--- config.mk ---
export PLATFORM = asap7
export DESIGN_NAME = mod_74x163_3
export DESIGN_NICKNAME = d
export VERILOG_FILES = /design/src/rtl/mod_74x163_3.sv
export SDC_FILE = /design/constraint.sdc
export NUM_CORES = 1
export LEC_CHECK = 0
export BUFFER_PORTS_ARGS = -buffer_cell BUFx2_ASAP7_75t_R
export CORE_AREA = 2.5 2.5 7.9 8.1
export CORNER = BC
export CTS_CLUSTER_SIZE = 14
export DETAILED_ROUTE_END_ITERATION = 8
export DIE_AREA = 0 0 10.4 10.6
export PLACE_DENSITY = 0.77
export REMOVE_ABC_BUFFERS = 1
export SLEW_MARGIN = 20
export SYNTH_ARGS = -nofsm -noshare
export SYNTH_HDL_FRONTEND = slang
export SYNTH_SLANG_ARGS = --single-unit
--- constraint.sdc ---
# times in ps, capacitances in fF
create_clock -name CLK -period 455 [get_ports CLK]
set_input_delay 91 -clock CLK [delete_from_list [all_inputs] [get_ports CLK]]
set_output_delay 91 -clock CLK [all_outputs]
set_load 2 [all_outputs]
--- src/rtl/mod_74x163_3.sv ---
// mod_74x163_3: cascade of STAGES 74x163-style 4-bit synchronous counters with ripple carry.
module mod_74x163_3 #(
  parameter int STAGES = 3
) (
  input  logic                  CLK,
  input  logic                  RST,
  input  logic                  LD_N,
  input  logic                  ENP,
  input  logic                  ENT,
  input  logic [4*STAGES-1:0]   D,
  output logic [4*STAGES-1:0]   Q,
  output logic [STAGES-1:0]     RCO_S,
  output logic                  RCO
);
  logic [4*STAGES-1:0] nxt;
  logic c;
  always_comb begin
    nxt = Q;
    RCO_S = '0;
    c = ENT;
    for (int i = 0; i < STAGES; i++) begin
      nxt[4*i+:4] = (ENP & c) ? Q[4*i+:4] + 4'd1 : Q[4*i+:4];
      c = c & (&Q[4*i+:4]);
      RCO_S[i] = c;
    end
  end
  assign RCO = RCO_S[STAGES-1];
  always_ff @(posedge CLK)
    Q <= RST ? '0 : !LD_N ? D : nxt;
endmodule

==> results of run 1 <==
[Yosys cell counts]
library cell  number  area share, %
OR4x2              1           0.96
AND3x1             5            3.6
OR5x1              2            1.9
OR2x4              1           0.96
BUFx6f             1            1.2
OA21x2             8            6.7
AO33x2             1            1.2
DFFHQNx1          12             29
AND4x1             2            1.7
OR3x1              8            5.7
AO21x1             3            2.2
AOI21x1            2            1.9
INVx1             17            6.1
AND5x1             3            2.9
NOR2x1             4            2.9
OR4x1              3            2.5
OR2x2              2            1.4
AO221x1            3            3.6
NAND2x1            5            3.6
OAI21x1            2            1.9
OA211x2            2            1.9
AND2x2            10            7.2
NOR3x1             2            2.6
BUFx2              7            4.2
XNOR2x2            1            1.3
NAND3x1            1            1.3
[layout make-up]
type,count,area share (%)
Tap cell,40,7.64
Multi-Input combinational cell,71,47.9
Sequential cell,12,22.9
Clock buffer,3,1.43
Timing Repair Buffer,32,15.3
Inverter,17,4.87
[layer usage]
metal / GRT usage, % / part of all wire [%] / up-vias
M1: - / - / 428
M7: 0 / 0 / -
M4: 2.80 / 13 / 19
M3: 5.91 / 45 / 58
M5: 1.70 / 7.9 / 0
M2: 5.92 / 33 / 538
M6: 0 / 0 / 0
[worst max path at each step]
stage	start	to	slack, ps
floorplan	Q[1]	RCO	217
global placement	ENT	RCO_S[2]	196
detailed placement	ENT	RCO	196
CTS	Q[1]	RCO	167
global route	Q[1]	RCO	161
finish	Q[1]	RCO_S[2]	167
[stage by stage]
step	hold slack (ps)	util (%)	std cells	total power [mW]
2_1_floorplan	54.1	-	100	0.0603
5_1_grt	59.4	52.9	175	0.0917
6_report	58.3	52.9	175	0.0893
3_3_place_gp	57.5	52.1	172	0.0687
4_1_cts	58.1	52.9	175	0.0897
3_5_place_dp	58.0	52.1	172	0.0690
[worst reg2reg max path, delay by kind of cell, from the launching register on]
kind | cells | stage delay [ps]
flip-flops | 1 | 47
AND/OR/NAND/NOR | 3 | 112
AO/OA/AOI/OAI | 1 | 21
[logic make-up after synthesis]
logic type / after synthesis / synth area share, %
AO/OA/AOI/OAI: 21 / 19.4
XOR/XNOR: 1 / 1.31
buffers and inverters: 25 / 11.5
flip-flops: 12 / 28.7
AND/OR/NAND/NOR: 49 / 39.2
[report_power, final]
group / internal (mW) / total [mW] / switching [mW]
Combinational: 0.0117 / 0.0224 / 0.0107
Clock: 0.00893 / 0.0218 / 0.0129
Sequential: 0.0423 / 0.0451 / 0.00282
Total: 0.0629 / 0.0893 / 0.0264
==> reports/qor.yml, run 1 <==
outcome:
  status: "finished clean"
final_layout:
  seqCellArea_um2: 3.50
  fill_cells: 165
  design_area_um2: 15.3
  drive_above_1_share_pct: 45.2
  layout_top_registers: "Q: 12 flops"
  largest-register: "Q"
  layout_common_cells: "35 x BUFx2, 17 x INVx1, 12 x DFFHQNx1, 10 x AND2x2"
  fin_nets: 154
  multi_input_area_um2: 7.30
  largest_reg_flops: 12
  final_common_cell: "BUFx2"
  areaGrowthSynthToFinish_pct: 25.1
  antenna_cells: 0
worst_setup_path:
  critical_path_cell_count: 4
  max_stage_delay_ps: 56
  start_kind: "flop"
  path_max_fanout: 11
  cp_slowest_cell: "OR4x1"
  crit_arrival_ps: 197
  crit_family: "simple AND/OR/NAND/NOR gates"
  worst-path-buf-inv: 2
  reg2reg_setup_slack_ps: 269
  critical_path_class: "reg -> out"
  worstPathRequired_ps: 364
  r2r-start: "Q[1]"
  r2r-end: "Q[10]"
  worstSetupEndpointType: "output pin"
  path_cells: "OR4x1 > OR5x1 > INVx1 > BUFx2"
  reg2reg_depth: 4
die:
  io_pins: 33
  die_h_um: 10.6
  die_w_um: 10.4
  rows: 20
  die_area_um2: 110
  core_area_um2: 28.9
  start_util_pct: 42.3
routing:
  wl_m3_um: 137
  vias: 1043
  wl_m2_um: 101
  routed_via_density: 5.96
  dr_wl_m4_um: 41
  wl_per_cell_um: 1.74
  drtIter0Drc: 9
  drt_pass1_iterations: 3
  drc: 0
  drt-total-wl_um: 305
  drtAntennaViolNets: 0
synth:
  syn_avg_cell_area_um2: 0.113
  synth.distinct_cells: 26
  synth_seq_area_share_pct: 28.7
  ys_warn_count: 1
  synthCells: 108
  yosys_register_bits: 12
  netlist_area_um2: 12.2
global_route:
  gr-total-overflow: 0
  grt_pass1_vias: 964
  grt_max_degree: 18
  grt_pass1_wl_um: 456
  grt_use_total_pct: 3.30
sta:
  worst_pin_slew_ps: 83.8
  slew_viol_final: 0
  finalSetupViolCount: 0
  min_period_over_period_pct: 63.3
  finalClockSkew_ps: 1.57
  max_freq_ghz: 3.47
  rsz0062_at_grt: "no"
  min_period_ps: 288
  timing.final.ws_setup_ps: 167
  fin_setup_tns_ps: 0
  slew_headroom_pct: 73.8
  hold_violations: 0
hold_path:
  hp-start: "Q[11]"
  hold_path_class: "reg -> reg"
  worstHoldEndpoint: "Q[11]"
  holdPathStages: 2
clock_network:
  cts.sinks: 12
  cts-root-buf: "BUFx2"
  cts.clk_slew.worst_paths_ps: 16
  cts_buffer_depth: 2
  ctsResizeCount: 0
  h-tree-depth: 1
  cts-buffers-inserted: 3
  insertion_delay_ps: 30
  tritoncts: "built"
  post-cts-setup-buffers: 0
  cts_hold_buf: 0
pwr:
  p_leak_nw: 9.00
  peakVddDrop_mv: 2.17
  power_density_mw_per_mm2: 5850
place:
  pre_cts_slack_ps: 196
  dpl-instance-area_um2: 15.0
  port-buffer-count: 32
  place_congestion: 0.464
  hpwl_um: 254
run:
  cap_violations: 0
No activity file was read; power rests on OpenSTA's default activity.
==> inputs of run 2 (changes only) <==
--- a/config.mk
+++ b/config.mk
@@ -11,7 +11,7 @@
 export CTS_CLUSTER_SIZE = 14
 export DETAILED_ROUTE_END_ITERATION = 8
 export DIE_AREA = 0 0 10.4 10.6
-export PLACE_DENSITY = 0.77
+export PLACE_DENSITY = 0.8
 export REMOVE_ABC_BUFFERS = 1
 export SLEW_MARGIN = 20
 export SYNTH_ARGS = -nofsm -noshare
==> constraint.sdc (replaced) <==
# times in ps, capacitances in fF
create_clock -name CLK -period 260 [get_ports CLK]
set_input_delay 52 -clock CLK [delete_from_list [all_inputs] [get_ports CLK]]
set_output_delay 52 -clock CLK [all_outputs]
set_load 2 [all_outputs]
==> run 2 against run 1 <==
  * Hold slack worse by 26 ps
  * Clock power is 130% higher
  * Final area increased by 1.3%
  * First-iteration DRC count grew to 5.0 times the previous value
  * Utilization increased by 0.71 points
  * Sequential power increased by 75%
  * Via count down 0.58%
  * Cell count increased by 1.1%
  * Clock-buffer cell count up 1
==> reports/qor.yml, run 2 (synthesis gave the netlist of run 1 again) <==
sta:
  fin_setup_tns_ps: 0  # unchanged
  min_period_over_period_pct: 91.3
  worst_pin_slew_ps: 85.9  # +2.04 ps
  max_freq_ghz: 4.21
  finalSetupViolCount: 0  # unchanged
  slew_headroom_pct: 73.2  # -0.64 points
  hold_violations: 0  # unchanged
  slew_viol_final: 0  # unchanged
  min_period_ps: 237
  rsz0062_at_grt: "no"
  holdWs_ps: 32.4  # -26.0 ps
  finalClockSkew_ps: 2.75  # +1.18 ps
clock_network:
  cts.sinks: 12  # unchanged
  cts-root-buf: "BUFx2"
  insertion_delay_ps: 32  # +2 ps
  ctsResizeCount: 0  # unchanged
  tritoncts: "built"
  cts_buffer_depth: 2  # unchanged
  cts-buffers-inserted: 3  # unchanged
  post-cts-setup-buffers: 0  # unchanged
  cts.clk_slew.worst_paths_ps: 19  # +3 ps
  h-tree-depth: 1  # unchanged
  cts_hold_buf: 0  # unchanged
die:
  die_h_um: 10.6  # unchanged
  core_area_um2: 28.9  # unchanged
  start_util_pct: 42.3  # unchanged
  rows: 20  # unchanged
  die_area_um2: 110  # unchanged
  io_pins: 33  # unchanged
  die_w_um: 10.4  # unchanged
routing:
  dr_wl_m4_um: 32  # -22%
  wl_m2_um: 106  # +5.0%
  drtIter0Drc: 45  # +36
  highest_layer: "M5"
  wl_per_cell_um: 1.76  # +1.1%
  wl_m3_um: 146  # +6.6%
  routed_via_density: 5.86  # -1.7%
  drtAntennaViolNets: 0  # unchanged
  drt_pass1_iterations: 3  # unchanged
  drt-total-wl_um: 312  # +2.3%
  drc: 0  # unchanged
  vias: 1037  # -0.58%
worst_setup_path:
  path_cells: "OR4x2 > OR5x1 > INVx1 > BUFx2"
  critical_path_class: "reg -> out"
  path_max_fanout: 6  # -5
  max_stage_delay_ps: 52  # -4 ps
  start_kind: "flop"
  worstSetupEndpointType: "output pin"
  worstPathRequired_ps: 208  # -156 ps
  crit_arrival_ps: 185  # -11 ps
  cp-startpoint: "Q[4]"
  cp_slowest_cell: "DFFHQNx1"
  r2r-start: "Q[1]"
pwr:
  peakVddDrop_mv: 5.73  # +160%
  p_sw_share_pct: 29.2  # -0.33 points
  pwr-share-seq_pct: 46.8  # -3.7 points
  p_sw_uw: 49.2  # +86%
  pwr-share-comb_pct: 23.4  # -1.7 points
  internal_power_uw: 119  # +89%
  p_clk_share_pct: 29.8  # +5.4 points
  p_leak_nw: 9.24  # +2.7%
  power_density_mw_per_mm2: 10900  # +86%
  total_power_uw: 168  # +88%
final_layout:
  antenna_cells: 0  # unchanged
  areaGrowthSynthToFinish_pct: 26.8
  utilization_pct: 53.6  # +0.71 points
  layout_top_registers: "Q: 12 flops"
  layout_common_cells: "35 x BUFx2, 17 x INVx1, 12 x DFFHQNx1, 10 x AND2x2"
  drive_above_1_share_pct: 46.0  # +0.80 points
  fill_cells: 168  # +1.8%
  final_common_cell: "BUFx2"
  design_area_um2: 15.5  # +1.3%
  largest-register: "Q"
  largest_reg_flops: 12  # unchanged
  fin_nets: 155  # +0.65%
global_route:
  grt_pass1_vias: 1026  # +6.4%
  grt_pass1_wl_um: 493  # +8.1%
  grt_max_degree: 18  # unchanged
  gr-total-overflow: 0  # unchanged
  grt_use_total_pct: 3.50  # +0.21 points
place:
  dpl-instance-area_um2: 15.1  # +0.58%
  place_congestion: 0.455  # -1.8%
  port-buffer-count: 32  # unchanged
  hpwl_um: 258  # +1.9%
hold_path:
  hold_path_class: "in -> reg"
  hp-start: "RST"
outcome:
  status: "finished clean"
run:
  cap_violations: 0  # unchanged
[run 2: cell count changes in the layout (fill, tap and decap cells not counted), sizes merged]
cell | before | now
BUF | 35 | 37
[run 2: power by group through the flow]
stage	Clock (mW)	Combinational, mW	Sequential [mW]
6_report	0.0501	0.0394	0.0788
5_1_grt	0.0527	0.0414	0.0791
4_1_cts	0.0507	0.0398	0.0788
3_5_place_dp	0	0.0397	0.0812
3_3_place_gp	0	0.0392	0.0811
2_1_floorplan	0	0.0250	0.0805
[run 2: per-layer routing]
metal | track usage, % | vias to the layer above
M1 | - | 431
M2 | 6.63 | 523
M3 | 6.41 | 58
M4 | 1.90 | 25
M5 | 2.33 | 0
M6 | 0 | 0
M7 | 0 | -
[run 2: final timing paths]
check                             end  slack, ps  depth (start not counted)
worst max-delay path              RCO         23                          4
worst min-delay path             Q[2]         32                          2
worst max register to register  Q[10]         82                          5
worst min register to register  Q[11]         59                          2
[run 2: area by class of cell]
| type | count | area, um^2 | area share [%] |
|---|---|---|---|
| clock buffer | 4 | 0.335 | 2.17 |
| inverter | 17 | 0.744 | 4.81 |
| multi-input combinational | 71 | 7.30 | 47.2 |
| sequential | 12 | 3.50 | 22.6 |
| tap | 40 | 1.17 | 7.54 |
| timing repair buffer | 33 | 2.42 | 15.6 |
[run 2: through the flow]
stage,setup WS [ps],std cells
3_3_place_gp,62.3,173
3_5_place_dp,59.7,173
6_report,22.7,177
2_1_floorplan,60.7,100
4_1_cts,22.5,177
5_1_grt,17.6,177
[run 2: worst max-delay path, delay by kind of cell (launching register included)]
family | cells | cell delay (ps)
flip-flops | 1 | 52
buffers and inverters | 2 | 25
AND/OR/NAND/NOR | 2 | 76
==> inputs of run 3 (changes only) <==
--- a/config.mk
+++ b/config.mk
@@ -11,6 +11,7 @@
 export CTS_CLUSTER_SIZE = 14
 export DETAILED_ROUTE_END_ITERATION = 8
 export DIE_AREA = 0 0 10.4 10.6
+export GPL_TIMING_DRIVEN = 0
 export PLACE_DENSITY = 0.8
 export REMOVE_ABC_BUFFERS = 1
 export SLEW_MARGIN = 20
==> run 3 against run 2 <==
  * Clock-buffer cell count unchanged
  * Clock skew decreased by 1.9 ps
  * Setup slack got worse by 14 ps
  * Largest cell class unchanged
==> reports/qor.yml, run 3 (synthesis gave the netlist of run 1 again) <==
pwr:
  power_density_mw_per_mm2: 11000  # +0.94%
  peakVddDrop_mv: 4.61  # -20%
  p_leak_nw: 9.09  # -1.7%
  total_power_uw: 169  # +0.36%
global_route:
  grt_max_degree: 18  # unchanged
  grt_pass1_vias: 1069  # +4.2%
  gr-total-overflow: 0  # unchanged
  grt_use_total_pct: 3.54  # +0.044 points
  grt_pass1_wl_um: 502  # +1.8%
place:
  place_congestion: 0.453  # -0.55%
  hpwl_um: 252  # -2.4%
  pre_cts_slack_ps: 45.4  # -14.3 ps
  port-buffer-count: 32  # unchanged
worst_setup_path:
  path_cells: "OR4x1 > OR5x1 > INVx1 > BUFx2"
  critical_path_class: "reg -> out"
  path_max_fanout: 11  # +5
  worstPathRequired_ps: 208  # about the same
  crit_arrival_ps: 200  # +14 ps
  worstSetupEndpointType: "output pin"
  start_kind: "flop"
  cp_slowest_cell: "OR4x1"
  max_stage_delay_ps: 56  # +4 ps
final_layout:
  fin_nets: 154  # -0.65%
  drive_above_1_share_pct: 45.6  # -0.40 points
  largest-register: "Q"
  fill_cells: 173  # +3.0%
  seqCellArea_um2: 3.50  # unchanged
  areaGrowthSynthToFinish_pct: 26.1
  final_common_cell: "BUFx2"
  antenna_cells: 0  # unchanged
  largest_reg_flops: 12  # unchanged
  layout_top_registers: "Q: 12 flops"
  multi_input_area_um2: 7.30  # unchanged
  layout_common_cells: "35 x BUFx2, 17 x INVx1, 12 x DFFHQNx1, 10 x AND2x2"
routing:
  routed_via_density: 6.02  # +2.8%
  drc: 0  # unchanged
  drtAntennaViolNets: 0  # unchanged
  wl_m2_um: 97  # -8.5%
  dr_wl_m4_um: 38  # +19%
  drtIter0Drc: 18  # -60%
  wl_m3_um: 144  # -1.4%
  drt_pass1_iterations: 3  # unchanged
  vias: 1060  # +2.2%
  drt-total-wl_um: 312  # unchanged
  wl_per_cell_um: 1.77  # +0.57%
sta:
  timing.final.ws_setup_ps: 8.45  # -14.2 ps
  max_freq_ghz: 3.98  # -5.6%
  slew_viol_final: 0  # unchanged
  fin_setup_tns_ps: 0  # unchanged
  finalSetupViolCount: 0  # unchanged
  slew_headroom_pct: 73.9  # +0.71 points
  worst_pin_slew_ps: 83.6  # -2.28 ps
  finalClockSkew_ps: 0.889  # -1.86 ps
  min_period_ps: 252  # +14.2 ps
  rsz0062_at_grt: "no"
  hold_violations: 0  # unchanged
  min_period_over_period_pct: 96.8  # +5.5 points
clock_network:
  h-tree-depth: 1  # unchanged
  insertion_delay_ps: 31  # about the same
  tritoncts: "built"
  cts_hold_buf: 0  # unchanged
  cts.clk_slew.worst_paths_ps: 17  # about the same
  cts-root-buf: "BUFx2"
  cts.sinks: 12  # unchanged
  post-cts-setup-buffers: 0  # unchanged
  ctsResizeCount: 0  # unchanged
  cts_buffer_depth: 2  # unchanged
  cts-buffers-inserted: 3  # unchanged
die:
  start_util_pct: 42.3  # unchanged
  io_pins: 33  # unchanged
  rows: 20  # unchanged
  die_area_um2: 110  # unchanged
  die_h_um: 10.6  # unchanged
  core_area_um2: 28.9  # unchanged
  die_w_um: 10.4  # unchanged
run:
  cap_violations: 0  # unchanged
hold_path:
  hold_path_class: "in -> reg"
outcome:
  status: "finished clean"
## run 3: changes by cell type in the layout (fill, tap and decap cells not counted)
cell and delta:
BUFx3 -1
## run 3: critical path, delay by kind of cell (launching register included)
kind                   cells  cell delay (ps)
AND/OR/NAND/NOR            2               94
flip-flops                 1               47
buffers and inverters      2               25
## run 3: cell type report
class	instances	area share (%)
Inverter	17	4.83
Timing Repair Buffer	32	15.2
Clock buffer	4	2.18
Tap cell	40	7.58
Multi-Input combinational cell	71	47.5
Sequential cell	12	22.7
## run 3: through the flow
step	hold WS [ps]	std cells	util (%)	area, um^2
after global routing	32.0	176	53.3	15.4
after global placement	57.9	172	52.1	15.0
final	33.6	176	53.3	15.4
after detailed placement	58.1	172	52.1	15.0
after CTS	31.9	176	53.3	15.4
after floorplan	46.7	100	-	11.5
## run 3: worst paths after layout
check             cells past startpoint   from        to  slack [ps]
setup / recovery                      4   Q[1]  RCO_S[2]           8
hold reg to reg                       2  Q[11]     Q[11]          59
hold / removal                        2    RST      Q[2]          34
setup reg to reg                      4   Q[1]     Q[11]          72
## run 3: routing by layer
metal	GRT usage, %	part of all wire, %	vias to the layer above
M1	-	-	429
M2	6.48	31	530
M3	6.63	46	79
M4	1.62	12	22
M5	2.77	10	0
M6	0	0	0
M7	0	0	-
## run 3: report_power, final
| part | internal [mW] | switching [mW] | leakage [nW] |
|---|---|---|---|
| logic | 0.0205 | 0.0187 | 6.93 |
| registers | 0.0738 | 0.00496 | 1.94 |
| clock network | 0.0248 | 0.0262 | 0.217 |
| total | 0.119 | 0.0498 | 9.09 |
